`src/rtl/vga_vram_arbiter.sv`:
```
// Single-port video RAM arbiter: VGA scan-out owns every even slot of an active line,
// the ASIP framebuffer port gets all remaining cycles. 320x240 framebuffer shown 2x upscaled.
module vga_vram_arbiter #(
    parameter int AW  = 17,
    parameter int DW  = 8,
    parameter int FBW = 320,
    parameter int FBH = 240,
    parameter int HSS = 144,
    parameter int HSE = 784,
    parameter int VSS = 33,
    parameter int VSE = 513
) (
    input  logic          clk,
    input  logic          rst,
    input  logic [9:0]    posx,
    input  logic [9:0]    posy,
    input  logic          cpu_req,
    input  logic          cpu_we,
    input  logic [AW-1:0] cpu_addr,
    input  logic [DW-1:0] cpu_wdata,
    output logic          cpu_gnt,
    output logic [DW-1:0] cpu_rdata,
    output logic          cpu_rvalid,
    output logic [AW-1:0] mem_addr,
    output logic          mem_we,
    output logic [DW-1:0] mem_wdata,
    input  logic [DW-1:0] mem_rdata,
    output logic [DW-1:0] pixel,
    output logic          pixel_valid
);

    localparam logic [9:0]    X_SLOT_S  = 10'(HSS - 2);
    localparam logic [9:0]    X_SLOT_E  = 10'(HSE - 2);
    localparam logic [9:0]    X_NEXT_S  = 10'(HSS - 1);
    localparam logic [9:0]    X_NEXT_E  = 10'(HSE - 1);
    localparam logic [9:0]    X_END     = 10'(HSE);
    localparam logic [9:0]    Y_S       = 10'(VSS);
    localparam logic [9:0]    Y_E       = 10'(VSE);
    localparam logic          HSS_ODD   = 1'(HSS % 2);
    localparam logic [AW-1:0] FB_SIZE   = AW'(FBW * FBH);
    localparam logic [AW-1:0] LINE_STEP = AW'(FBW);

    logic          line_act_s;
    logic          slot_s;
    logic          oor_s;
    logic          gnt_s;
    logic [DW-1:0] ret_data_s;

    logic [AW-1:0] line_base_q, line_base_d;
    logic [AW-1:0] rd_x_q, rd_x_d;
    logic          par_q, par_d;
    logic          slot_dly_q;
    logic [DW-1:0] pixel_q, pixel_d;
    logic          pvalid_q, pvalid_d;
    logic          rvalid_q, rvalid_d;
    logic          roor_q;
    logic [DW-1:0] rdata_hold_q, rdata_hold_d;

    assign line_act_s = (posy >= Y_S) && (posy < Y_E);
    assign slot_s     = line_act_s && (posx >= X_SLOT_S) && (posx < X_SLOT_E) && (posx[0] == HSS_ODD);
    assign oor_s      = (cpu_addr >= FB_SIZE);
    // Grant is suppressed while reset is asserted so a held request waits for release.
    assign gnt_s      = rst & cpu_req & ~slot_s;
    assign ret_data_s = roor_q ? {DW{1'b0}} : mem_rdata;

    // RAM port steering: display slot first, otherwise the CPU request.
    always_comb begin
        mem_addr  = cpu_addr;
        mem_we    = 1'b0;
        mem_wdata = cpu_wdata;
        cpu_gnt   = gnt_s;
        if (slot_s) begin
            mem_addr = line_base_q + rd_x_q;
            mem_we   = 1'b0;
        end else begin
            mem_addr = cpu_addr;
            mem_we   = gnt_s & cpu_we & ~oor_s;
        end
    end

    // Line base / parity / column counters; each framebuffer line is scanned twice.
    always_comb begin
        line_base_d = line_base_q;
        par_d       = par_q;
        rd_x_d      = rd_x_q;
        if ((posy == Y_S) && (posx == 10'd0)) begin
            line_base_d = {AW{1'b0}};
            par_d       = 1'b0;
        end else if (line_act_s && (posx == X_END)) begin
            par_d = ~par_q;
            if (par_q) begin
                line_base_d = line_base_q + LINE_STEP;
            end else begin
                line_base_d = line_base_q;
            end
        end else begin
            line_base_d = line_base_q;
            par_d       = par_q;
        end
        if (posx == 10'd0) begin
            rd_x_d = {AW{1'b0}};
        end else if (slot_s) begin
            rd_x_d = rd_x_q + {{(AW-1){1'b0}}, 1'b1};
        end else begin
            rd_x_d = rd_x_q;
        end
    end

    // Pixel pipeline: validity is predicted for the next posx so pixel lines up with it.
    always_comb begin
        pvalid_d = line_act_s && (posx >= X_NEXT_S) && (posx < X_NEXT_E);
        pixel_d  = pixel_q;
        if (!pvalid_d) begin
            pixel_d = {DW{1'b0}};
        end else if (slot_dly_q) begin
            pixel_d = mem_rdata;
        end else begin
            pixel_d = pixel_q;
        end
    end

    // CPU read return: data comes straight from the RAM in the return cycle, then held.
    always_comb begin
        rvalid_d     = gnt_s & ~cpu_we;
        rdata_hold_d = rdata_hold_q;
        if (rvalid_q) begin
            rdata_hold_d = ret_data_s;
        end else begin
            rdata_hold_d = rdata_hold_q;
        end
    end

    assign cpu_rdata   = rvalid_q ? ret_data_s : rdata_hold_q;
    assign cpu_rvalid  = rvalid_q;
    assign pixel       = pixel_q;
    assign pixel_valid = pvalid_q;

    // State registers.
    always_ff @(posedge clk or negedge rst) begin
        if (!rst) begin
            line_base_q  <= {AW{1'b0}};
            rd_x_q       <= {AW{1'b0}};
            par_q        <= 1'b0;
            slot_dly_q   <= 1'b0;
            pixel_q      <= {DW{1'b0}};
            pvalid_q     <= 1'b0;
            rvalid_q     <= 1'b0;
            roor_q       <= 1'b0;
            rdata_hold_q <= {DW{1'b0}};
        end else begin
            line_base_q  <= line_base_d;
            rd_x_q       <= rd_x_d;
            par_q        <= par_d;
            slot_dly_q   <= slot_s;
            pixel_q      <= pixel_d;
            pvalid_q     <= pvalid_d;
            rvalid_q     <= rvalid_d;
            roor_q       <= oor_s;
            rdata_hold_q <= rdata_hold_d;
        end
    end

endmodule

```
`config.mk`:
```
export PLATFORM = ihp-sg13g2
export DESIGN_NAME = vga_vram_arbiter
export DESIGN_NICKNAME = d
export VERILOG_FILES = /design/src/rtl/vga_vram_arbiter.sv
export SDC_FILE = /design/constraint.sdc
export NUM_CORES = 1
export LEC_CHECK = 0
export ABC_AREA = 1
export BUFFER_PORTS_ARGS = -buffer_cell sg13g2_buf_2
export CORE_UTILIZATION = 48
export CTS_CLUSTER_DIAMETER = 40
export DETAILED_ROUTE_END_ITERATION = 12
export PLACE_DENSITY = 0.88
export REMOVE_ABC_BUFFERS = 1
export SETUP_SLACK_MARGIN = 0.02
export SYNTH_ARGS = -nofsm -noshare
export SYNTH_HDL_FRONTEND = slang
export SYNTH_SLANG_ARGS = --single-unit
export TNS_END_PERCENT = 50
```
`constraint.sdc`:
```
create_clock -name clk -period 2.56 [get_ports clk]
set_input_delay 0.768 -clock clk [delete_from_list [all_inputs] [get_ports clk]]
set_output_delay 0.768 -clock clk [all_outputs]
set_load 0.01 [all_outputs]
```
Yosys cells after proc, flatten, opt, wreduce, memory -nomap -nowiden
Cells that the tools add are included.
{"block": "word_totals", "out_inout_bits": 45, "input_bits": 57, "elab_cells": 58, "reg_bits": 55}
{"block": "classes", "magnitude_cmp": 7, "n_addsub": 3, "bitwise": 10, "eq_ne": 3, "muxes": 13, "reduce_logical": 13}
{"operator": "2-to-1 mux 17 bit", "count": 6}
{"operator": "2-to-1 mux 8 bit", "count": 4}
{"operator": "less-than comparator 10 bit, second input constant", "count": 3}
{"operator": "greater-or-equal comparator 10 x 8 -> 1 bit, second input constant", "count": 2}
{"operator": "adder 17 x 1 -> 17 bit, second input constant", "count": 1}
{"operator": "adder 17 bit", "count": 1}
{"operator": "adder 17 x 9 -> 17 bit, second input constant", "count": 1}
{"operator": "greater-or-equal comparator 17 bit, second input constant", "count": 1}
{"operator": "== test 10 bit, second input constant", "count": 1}
{"operator": "== test 10 x 6 -> 1 bit, second input constant", "count": 1}
{"operator": "greater-or-equal comparator 10 x 6 -> 1 bit, second input constant", "count": 1}
{"operator": "logical NOT 10 bit", "count": 1}
{"operator": "logical AND 1 bit", "count": 8}
{"operator": "nonzero test 2 bit", "count": 3}
{"operator": "bitwise AND 1 bit", "count": 5}
{"operator": "NOT 1 bit", "count": 5}
{"operator": "2-to-1 mux 1 bit", "count": 3}
{"operator": "inequality test 2 bit, second input constant", "count": 1}
{"operator": "AND reduction 2 bit", "count": 1}

Logic depth before layout (Yosys ltp)
Gate-level depths: netlist of the first run.
{"block": "logic_depth", "ltp_word": 10, "depth_mapped": 14}

Worst setup path before layout of the first run
OpenSTA, ideal clock, no wires.
{"block": "synth_path", "path_type": "in2out", "start": "input posy[4]", "end": "output mem_addr[7]", "t_arrival_ns": 1.787, "path_slack_ns": 0.005, "path_stages": 9, "cell_sequence": "nor3_2 > nand3b_1 > nand2b_1 > nand3_1 > nor2b_1 > nand2_2 > buf_1 > buf_1 > o21ai_1"}
{"block": "synth_via", "elab_chain_cells": 6}
{"item": "start, declared", "line_no": "16", "rtl": "input logic [9:0] posy,"}
{"item": "greater-or-equal comparator 10 x 6 -> 1 bit / less-than comparator 10 bit (equally long branches)", "line_no": "59", "rtl": "assign line_act_s = (posy >= Y_S) && (posy < Y_E);"}
{"item": "logical AND 1 bit (*)", "line_no": "59"}
{"item": "logical AND 1 bit (*) (3 in a row)", "line_no": "60", "rtl": "assign slot_s = line_act_s && (posx >= X_SLOT_S) && (posx < X_SLOT_E) && (posx[0] == HSS_ODD);"}
{"item": "2-to-1 mux 17 bit (*)", "line_no": "72", "rtl": "if (slot_s) begin"}
{"item": "end, declared", "line_no": "24", "rtl": "output logic [AW-1:0] mem_addr,"}
Every way passes the cells marked *; elsewhere a longest branch is shown, timed or not.

Worst setup path in the final report of the first run
{"block": "layout_path", "start": "input posy[4]", "end": "output mem_addr[5]"}
Same word-level chain as after synthesis.

==> results of run 1 <==
flip-flops by register name (all words and copies together) (netlist names):
register      count
rd_x_q           17
line_base_q      11
pixel             8
rdata_hold_q      8
cpu_rvalid        1
par_q             1
pixel_valid       1
roor_q            1
slot_dly_q        1
repair_timing:
item / CTS / global route
setup endpoints to repair: 18 / 28
pin swaps: 8 / 11
gates cloned: 0 / 0
setup buffers: 15 / 8
gates resized for setup: 19 / 21
area by class of cell:
class / instances / share of cell area, %
Multi-Input combinational cell: 286 / 36.2
Sequential cell: 49 / 34.2
Timing Repair Buffer: 147 / 20.8
Inverter: 82 / 6.50
Clock buffer: 9 / 1.86
Clock inverter: 7 / 0.541
report_power, final:
group | switching (uW) | internal [uW]
logic | 157 | 136
registers | 28.4 | 1130
clock network | 177 | 138
kinds of logic after synthesis:
logic type / synth area share [%]
simple gates: 33.6
buf+inv: 10.5
compound gates: 10.1
flops: 43.8
xor+xnor: 1.59
mux: 0.331
final timing paths:
| path | depth (start not counted) | slack [ns] | startpoint | endpoint |
|---|---|---|---|---|
| max | 11 | -0.04 | posy[4] | mem_addr[5] |
| max reg2reg | 12 | 1.04 | rd_x_q[0]$_DFFE_PN0P_ | rd_x_q[16]$_DFFE_PN0P_ |
| max in group asynchronous | 4 | 1.07 | rst | line_base_q[14]$_DFFE_PN0P_ |
| min reg2reg | 2 | 0.30 | rd_x_q[2]$_DFFE_PN0P_ | rd_x_q[2]$_DFFE_PN0P_ |
| min | 2 | 0.30 | rd_x_q[2]$_DFFE_PN0P_ | rd_x_q[2]$_DFFE_PN0P_ |
| min in group asynchronous | 1 | 0.76 | rst | pixel[5]$_DFFE_PN0P_ |
metal layers:
layer	track usage, %	share of wire, %	up-vias
Metal1	-	-	1691
Metal2	23.1	56	1427
Metal3	11.5	39	111
Metal4	0	5.0	2
Metal5	0	0.46	-
synth_stat cells, drive strengths merged:
library cell / number / area, um2
nand3: 25 / 227
a221oi: 1 / 14.5
o21ai: 37 / 336
nor4: 1 / 10.9
xnor2: 3 / 43.5
a21o: 1 / 12.7
xor2: 3 / 43.5
nand3b: 3 / 38.1
a22oi: 1 / 10.8
nor3: 34 / 337
nand4: 7 / 76.2
nand2: 92 / 679
a21oi: 20 / 181
buf: 16 / 127
nor2: 40 / 308
nor2b: 3 / 27.2
dfrbpq: 49 / 2400
and3: 2 / 25.4
inv: 82 / 450
and2: 1 / 9.07
mux2: 1 / 18.1
nand2b: 11 / 99.8
per-stage QoR:
step                cells  area, um2  util, %
finish                580       7040     65.0
CTS                   576       6860     63.4
detailed placement    545       6450     59.6
floorplan             417       5350        -
global route          580       7040     65.0
global placement      545       6450     59.6
worst min-delay path, stage by stage, from the launching register on:
cell	delay, ns
dfrbpq_1	0.19
a21oi_1	0.05
nor3_1	0.03
==> metrics.md, run 1 <==
| Metric | Value |
|---|---|
| FP Rows | 27 |
| Total gr overflow | 0 |
| IO Count | 102 |
| Clock Pin Slew Worst Setup and Hold Paths | 0.05 ns |
| Via count | 3,231 |
| RSZ-0062 raised after global routing | true |
| Skew final | 0.00868 ns |
| CTS Buf Count | 9 |
| Slowest stage delay, CP | 0.13 ns |
| Per-cell routed wire length | 21.6 um |
| Pin count of the biggest net entering global routing | 9 |
| Multi-input gate area | 2550 um2 |
| Final setup violation count | 13 |
| Hold Path Class | reg2reg |
| Well tap count | 0 |
| Sequential share of the synthesized area | 43.8% |
| Fin crit share | 102% |
| CP Cell Sequence | buf_16, nor3_2, nand3b_1, nand2b_1, nand3_1, nor2b_2, nand2_2, buf_8, buf_16, o21ai_1, buf_2 |
| First-pass GRT wire length | 19,100 um |
| Buf/Inv on CP | 4 |
| Slew Limit Fails | 0 |
| FF+latch count, synth | 49 |
| Buffers on Ports | 85 |
| # DRC | 0 |
| Max-fanout violation count | 0 |
| Placement Setup Slack | -0.129 ns |
| First DRT Iteration DRCs | 271 |
| Clock Path Buffers | 2 |
| CTS tree | built |
| Layout area overhead | 28.5% |
| Final #Nets | 632 |
| TritonRoute pass-1 iters | 4 |
| Setup TNS | -0.226 ns |
| Mapped Avg Cell Area | 12.6 um2 |
| Post-cts hold buffer count | 0 |
| H-tree levels | 3 |
| Worst Max-Slew Pin Slew | 0.244 ns |
| Vias in the first global route | 3,043 |
| Slew HR | 90.3% |
| Metal3 Wirelength | 4850 um |
| Most used cell, CP | buf_16 |
| Final worst slack | -0.0419 ns |
| Final Total Pwr | 1760 uW |
| Core ar. | 10,800 um2 |
| WL Metal2 | 7000 um |
| Die Wd | 142 um |
| Overall global routing resource usage | 8.31% |
| Cell Pwr Density | 250 nW/um2 |
| Vias per cell | 5.57 |
| Dpl hpwl | 9850 um |
| Worst path arrival time | 1.83 ns |
| CP Data Required Time | 1.79 ns |
| VDD IR max | 3.45 mV |
| Failing checks | setup timing |
| Die height | 142 um |
| Metal4 wire len | 631 um |
| Synth Cell Area | 5480 um2 |
| Max-cap violation count | 0 |
| LEAKAGE | 0.281 uW |
| Crit-path slowest cell | nand3b_1 |
| Routed WL | 12,500 um |
| Clock sink total | 49 |
| Hold Slack | 0.298 ns |
| Initial antenna violation count | 0 |
| Status | complete, but fails checks |
| Fmax | 0.384 GHz |
| Max FO, Critical Path | 8 |
| Crit path kind | in2out |
| N_diodes | 0 |
| Routed Antenna Nets | 0 |
| Fin crit period | 2.60 ns |
| Layout filler cell count | 557 |
| Hold Violations, Final | 0 |
| Leading cell type in the layout, fill and taps excluded | inv_1 |
| Commonest non-fill, non-tap cells in the layout | 85 x inv_1, 84 x buf_2, 83 x nand2_1 |
| Critical Path Sink Type | primary output |
| Setup crit start kind | input port |
| Die area | 20,100 um2 |
| Register area | 2410 um2 |
| Initial Util | 50.6% |
| Critical path's top delay family | simple AND/OR/NAND/NOR gates |
| Later-pin clock latency in the skew report | 0.24 ns |
| CTS Root Cell | buf_4 |
| Final RePlAce weighted congestion | 0.507 |
| Cell variety after synth | 28 |
| Cells after Synth | 433 |
| Syn. warnings | 1 |
| Layout cell share with drive strength beyond 1 | 22.9% |
Note: power is estimated with default switching activity, not from simulation.
==> run 2: changes to the inputs <==
Settings changed: CORE_UTILIZATION 48 to 53, PLACE_DENSITY 0.88 to 0.92.
Clock period 2.56 ns to 2.55 ns, I/O delays scaled along.
==> run 2 against run 1 <==
The flow still finishes with violations (setup timing). Via count barely moved. Non-clock buffer count fell by 18. Sequential power barely moved. Clock power barely moved. First-iteration DRC count rose by 11%. Critical path depth did not move. Critical path type unchanged. Largest cell class unchanged. Highest routed layer unchanged.
==> metrics.md, run 2 (synthesis results as in run 1) <==
| Metric | Value |
|---|---|
| Per-cell routed wire length | 22.0 um (+2.0%) |
| Critical path's top delay family | simple AND/OR/NAND/NOR gates |
| First DRT Iteration DRCs | 300 (+11%) |
| Slowest stage delay, CP | 0.12 ns (about the same) |
| Most used cell, CP | buf_8 |
| Fin crit period | 2.61 ns |
| Clk pwr share | 17.7% (-0.2 points) |
| Die height | 137 um (-3.6%) |
| Final #Nets | 614 (-2.8%) |
| Post-cts hold buffer count | 0 (unchanged) |
| CTS tree | built |
| Setup crit start kind | input port |
| Leading cell type in the layout, fill and taps excluded | inv_1 |
| Initial Util | 55.0% (+4.4 points) |
| Reg2reg start | rd_x_q[0]$_DFFE_PN0P_ |
| Cell Pwr Density | 257 nW/um2 (+2.8%) |
| Status | complete, but fails checks |
| FP Rows | 26 (-3.7%) |
| Max FO, Critical Path | 8 (unchanged) |
| Hold path start | rd_x_q[2]$_DFFE_PN0P_ |
| IO Count | 102 (unchanged) |
| Hold Violations, Final | 0 (unchanged) |
| Vias in the first global route | 3,033 (-0.33%) |
| TritonRoute pass-1 iters | 4 (unchanged) |
| Final RePlAce weighted congestion | 0.540 (+6.4%) |
| Routed Antenna Nets | 0 (unchanged) |
| Hold Path Class | reg2reg |
| Via count | 3,233 (+0.062%) |
| Overall global routing resource usage | 8.93% (+0.62 points) |
| Initial antenna violation count | 0 (unchanged) |
| Placed Cells | 537 (-1.5%) |
| Commonest non-fill, non-tap cells in the layout | 85 x inv_1, 84 x buf_2, 83 x nand2_1 |
| Slew Limit Fails | 0 (unchanged) |
| Buf/Inv on CP | 4 (unchanged) |
| H-tree levels | 3 (unchanged) |
| Metal4 wire len | 969 um (+54%) |
| Pint | 1400 uW (-0.16%) |
| NetSw | 360 uW (-0.46%) |
| Clock sink total | 49 (unchanged) |
| Fmax | 0.384 GHz |
| Max-fanout violation count | 0 (unchanged) |
| Failing checks | setup timing |
| Max-cap violation count | 0 (unchanged) |
| VDD IR max | 6.12 mV (+78%) |
| Largest register FFs | 17 (unchanged) |
| Metal3 Wirelength | 4670 um (-3.6%) |
| Final setup violation count | 18 (+5) |
| Die Wd | 137 um (-3.6%) |
| Core ar. | 9950 um2 (-8.1%) |
| CP Data Required Time | 1.79 ns (about the same) |
| Later-pin clock latency in the skew report | 0.24 ns (about the same) |
| Routed WL | 12,400 um (-1.1%) |
| Worst Max-Slew Pin Slew | 0.250 ns (+0.00570 ns) |
| Register share of total power | 65.9% (+0.4 points) |
| Slew HR | 90.0% (-0.23 points) |
| Buffers on Ports | 85 (unchanged) |
| Top reg by flops | rd_x_q |
| Final worst slack | -0.0570 ns (-0.0151 ns) |
| Launch point of the worst path | posy[2] |
| Dpl hpwl | 9900 um (+0.50%) |
| Total gr overflow | 0 (unchanged) |
| N_diodes | 0 (unchanged) |
| Well tap count | 0 (unchanged) |
| LEAKAGE | 0.236 uW (-16%) |
| CTS Buf Count | 9 (unchanged) |
| Comb pwr share | 16.3% (-0.3 points) |
| Clock Pin Slew Worst Setup and Hold Paths | 0.05 ns (about the same) |
| Fin crit share | 102% |
| CP Cell Sequence | buf_8, nor3_2, nand3b_1, nand2b_1, nand3_1, nor2b_1, nand2_2, buf_8, buf_8, o21ai_1, buf_2 |
| Crit-path slowest cell | nand3b_1 |
| First-pass GRT wire length | 18,800 um (-1.4%) |
| Final non-filler cell total | 562 (-3.1%) |
| Biggest regs | rd_x_q (17), line_base_q (11) |
| Sw Ratio | 20.5% (-0.049 points) |
| Pin count of the biggest net entering global routing | 9 (unchanged) |
| Layout cell share with drive strength beyond 1 | 22.8% (-0.16 points) |
| Critical Path Sink Type | primary output |
| Final Total Pwr | 1760 uW (-0.22%) |
| Worst path arrival time | 1.84 ns (about the same) |
| Die area | 18,700 um2 (-7.2%) |
| # DRC | 0 (unchanged) |
| Layout area overhead | 24.8% |
| Crit path kind | in2out |
| Skew final | 0.00714 ns (-0.00155 ns) |
| Clock Path Buffers | 2 (unchanged) |
| WL Metal2 | 6730 um (-3.9%) |
| Vias per cell | 5.75 (+3.3%) |
| RSZ-0062 raised after global routing | true |
| CTS Root Cell | buf_4 |
-- run 2: area by class of cell --
class	instances	area, um2
inverter	82	457
timing repair buffer	129	1260
multi-input combinational	286	2540
fill	492	3120
clock inverter	7	38.1
clock buffer	9	131
sequential	49	2400
-- run 2: final timing paths --
path	to	slack, ns	depth (start not counted)
setup / recovery	mem_addr[9]	-0.06	11
hold / removal	rd_x_q[2]$_DFFE_PN0P_	0.30	2
setup reg to reg	rd_x_q[16]$_DFFE_PN0P_	0.98	12
hold reg to reg	rd_x_q[2]$_DFFE_PN0P_	0.30	2
max in group asynchronous	pixel[4]$_DFFE_PN0P_	1.05	4
min in group asynchronous	roor_q$_DFF_PN0_	0.75	1
-- run 2: timing repair --
item,CTS,global route
endpoints found under the setup margin,19,19
pin swaps,10,11
setup buffers,3,6
resized for setup,15,14
-- run 2: tightest hold or removal path, cell delays in order, from the launching register on --
cell and delay (ns):
dfrbpq_1 0.19, a21oi_1 0.05, nor3_1 0.03
-- run 2: routing by layer --
| layer | up-vias | part of all wire, % | track usage, % |
|---|---|---|---|
| Metal4 | 2 | 7.8 | 0.811 |
| Metal5 | - | 0.19 | 0 |
| Metal1 | 1657 | - | - |
| Metal3 | 142 | 38 | 11.9 |
| Metal2 | 1432 | 54 | 24.6 |
-- run 2: stage by stage --
step	worst slack (ns)	instance area [um2]	utilization [%]	TNS [ns]	hold slack, ns
2_1_floorplan	-0.265	5350	-	-2.24	0.264
3_3_place_gp	-0.0408	6390	64.2	-0.322	0.275
3_5_place_dp	-0.0968	6390	64.2	-1.01	0.285
4_1_cts	-0.0173	6690	67.2	-0.0706	0.298
5_1_grt	-0.168	6830	68.6	-2.79	0.322
6_report	-0.0570	6830	68.6	-0.635	0.300
-- run 2: power by group through the flow --
| stage | registers [uW] | logic [uW] | clock network [uW] |
|---|---|---|---|
| 2_1_floorplan | 1170 | 133 | 0 |
| 3_3_place_gp | 1170 | 252 | 0 |
| 3_5_place_dp | 1170 | 263 | 0 |
| 4_1_cts | 1160 | 276 | 318 |
| 5_1_grt | 1160 | 318 | 349 |
| 6_report | 1160 | 287 | 312 |
==> run 3: changes to the inputs <==
Clock period 2.55 ns to 2.6 ns, I/O delays scaled along.
==> run 3 against run 2 <==
The run now ends clean. Worst hold slack gained 0.0047 ns. Critical path depth is the same. Sequential cell count is the same. Clock power shrank 2%. Die area is the same. Clock skew grew 0.0011 ns. Global-route usage shrank 0.34 points. Sequential share of layout area grew 0.58 points. Final cell count shrank 1.6%. Critical path type unchanged. Critical endpoint is now mem_addr[3]. Largest power group unchanged.
==> metrics.md, run 3 (synthesis results as in run 1) <==
| Metric | Value |
|---|---|
| Status | complete, no violations |
| Final non-filler cell total | 553 (-1.6%) |
| Leading cell type in the layout, fill and taps excluded | inv_1 |
| Slowest stage delay, CP | 0.13 ns (about the same) |
| Worst Max-Slew Pin Slew | 0.251 ns (+0.000969 ns) |
| TritonRoute pass-1 iters | 4 (unchanged) |
| Buffers on Ports | 85 (unchanged) |
| Routed Antenna Nets | 0 (unchanged) |
| Crit path kind | in2out |
| Clock sink total | 49 (unchanged) |
| Setup TNS | 0 ns (+0.635 ns) |
| VDD IR max | 5.28 mV (-14%) |
| Vias in the first global route | 2,937 (-3.2%) |
| FP Rows | 26 (unchanged) |
| CP Cell Sequence | buf_8, nor3_2, nand3b_1, nand2b_1, nand3_1, nor2b_2, nand2_2, buf_8, buf_4, mux2_1, buf_2 |
| Per-cell routed wire length | 21.8 um (-1.2%) |
| Worst path arrival time | 1.80 ns (-0.04 ns) |
| # DRC | 0 (unchanged) |
| Biggest regs | rd_x_q (17), line_base_q (11) |
| Top reg by flops | rd_x_q |
| N_diodes | 0 (unchanged) |
| RSZ-0062 raised after global routing | true |
| Die height | 137 um (unchanged) |
| Area post-placement | 6360 um2 (-0.45%) |
| Dpl hpwl | 9630 um (-2.7%) |
| Via count | 3,111 (-3.8%) |
| Commonest non-fill, non-tap cells in the layout | 86 x inv_1, 85 x nand2_1, 84 x buf_2 |
| CTS Buf Count | 9 (unchanged) |
| First DRT Iteration DRCs | 388 (+29%) |
| Cell Pwr Density | 255 nW/um2 (-0.77%) |
| Final Total Pwr | 1720 uW (-2.4%) |
| Pin count of the biggest net entering global routing | 9 (unchanged) |
| Max-cap violation count | 0 (unchanged) |
| CP Data Required Time | 1.82 ns (+0.03 ns) |
| Later-pin clock latency in the skew report | 0.24 ns (about the same) |
| Die area | 18,700 um2 (unchanged) |
| Clock Pin Slew Worst Setup and Hold Paths | 0.05 ns (about the same) |
| Critical Path Sink Type | primary output |
| Initial Util | 55.0% (unchanged) |
| Layout area overhead | 22.8% |
| H-tree levels | 3 (unchanged) |
| Crit-path slowest cell | mux2_1 |
| Total gr overflow | 0 (unchanged) |
| Setup crit start kind | input port |
| First-pass GRT wire length | 18,000 um (-4.1%) |
| CTS Root Cell | buf_4 |
| Hold Path Class | reg2reg |
| Final #Nets | 605 (-1.5%) |
| Max-fanout violation count | 0 (unchanged) |
| Final setup violation count | 0 (-18) |
| Post-route cell area | 6720 um2 (-1.6%) |
| Final RePlAce weighted congestion | 0.539 (about the same) |
| Well tap count | 0 (unchanged) |
| Hold Violations, Final | 0 (unchanged) |
| CTS tree | built |
| IO Count | 102 (unchanged) |
| Die Wd | 137 um (unchanged) |
| Fin crit share | 99.3% |
| Placed Cells | 533 (-0.74%) |
| Core ar. | 9950 um2 (unchanged) |
| Most used cell, CP | buf_8 |
| Slew Limit Fails | 0 (unchanged) |
| Largest register FFs | 17 (unchanged) |
| Overall global routing resource usage | 8.60% (-0.34 points) |
| LEAKAGE | 0.239 uW (+0.99%) |
| Max FO, Critical Path | 6 (-2) |
| Routed WL | 12,100 um (-2.7%) |
| Initial antenna violation count | 0 (unchanged) |
| Vias per cell | 5.63 (-2.2%) |
| Layout cell share with drive strength beyond 1 | 22.8% (about the same) |
| Layout filler cell count | 514 (+4.5%) |
| Fmax | 0.387 GHz |
| Clock Path Buffers | 2 (unchanged) |
| Slew HR | 90.0% (about the same) |
| Final core occ | 67.5% (-1.1 points) |
| Fin crit period | 2.58 ns |
| Skew final | 0.00824 ns (+0.00110 ns) |
==> run 3: what timing repair did <==
action                                 in CTS  in global routing
gates resized for setup                     7                 17
hold buffers                                0                  0
setup buffers                               0                  4
endpoints found under the hold margin       0                  0
pin swaps                                   2                 10
setup endpoints to repair                  19                 19
==> run 3: final timing paths <==
kind / cells past startpoint / endpoint / slack (ns) / startpoint
setup / recovery: 11 / mem_addr[3] / 0.02 / posy[3]
hold / removal: 2 / rd_x_q[2]$_DFFE_PN0P_ / 0.30 / rd_x_q[2]$_DFFE_PN0P_
setup reg to reg: 12 / rd_x_q[16]$_DFFE_PN0P_ / 0.97 / rd_x_q[0]$_DFFE_PN0P_
hold reg to reg: 2 / rd_x_q[2]$_DFFE_PN0P_ / 0.30 / rd_x_q[2]$_DFFE_PN0P_
max in group asynchronous: 4 / pixel[3]$_DFFE_PN0P_ / 1.10 / rst
min in group asynchronous: 1 / cpu_rvalid$_DFF_PN0_ / 0.76 / rst
==> run 3: worst max-delay path: cells and delay by family <==
kind / cells / cell delay [ns]
muxes: 1 / 0.13
and+or+nand+nor: 6 / 0.56
buffers and inverters: 4 / 0.33
==> run 3: cell type report <==
cell class | instances | area, um2 | share of cell area (%)
Multi-Input combinational cell | 286 | 2540 | 37.7
Sequential cell | 49 | 2400 | 35.8
Timing Repair Buffer | 120 | 1160 | 17.2
Inverter | 82 | 455 | 6.77
Clock buffer | 9 | 131 | 1.94
Clock inverter | 7 | 38.1 | 0.567
==> run 3: metrics by stage <==
| step | setup WS, ns | hold WS (ns) |
|---|---|---|
| 2_1_floorplan | -0.245 | 0.264 |
| 3_3_place_gp | -0.0360 | 0.275 |
| 3_5_place_dp | -0.0945 | 0.293 |
| 4_1_cts | -0.0221 | 0.306 |
| 5_1_grt | -0.0940 | 0.320 |
| 6_report | 0.0191 | 0.304 |
==> run 3: power by group <==
group	switching, uW	internal (uW)
clock network	171	136
registers	28.3	1110
logic	152	121
total	351	1370
==> run 3: routing by layer <==
layer	global-route usage [%]	share of wire, %	routed length, um	vias up
Metal1	-	-	-	1637
Metal2	24.3	56	6800	1348
Metal3	11.2	38	4540	126
Metal4	0.532	5.9	708	0
Metal5	0	0	0	-
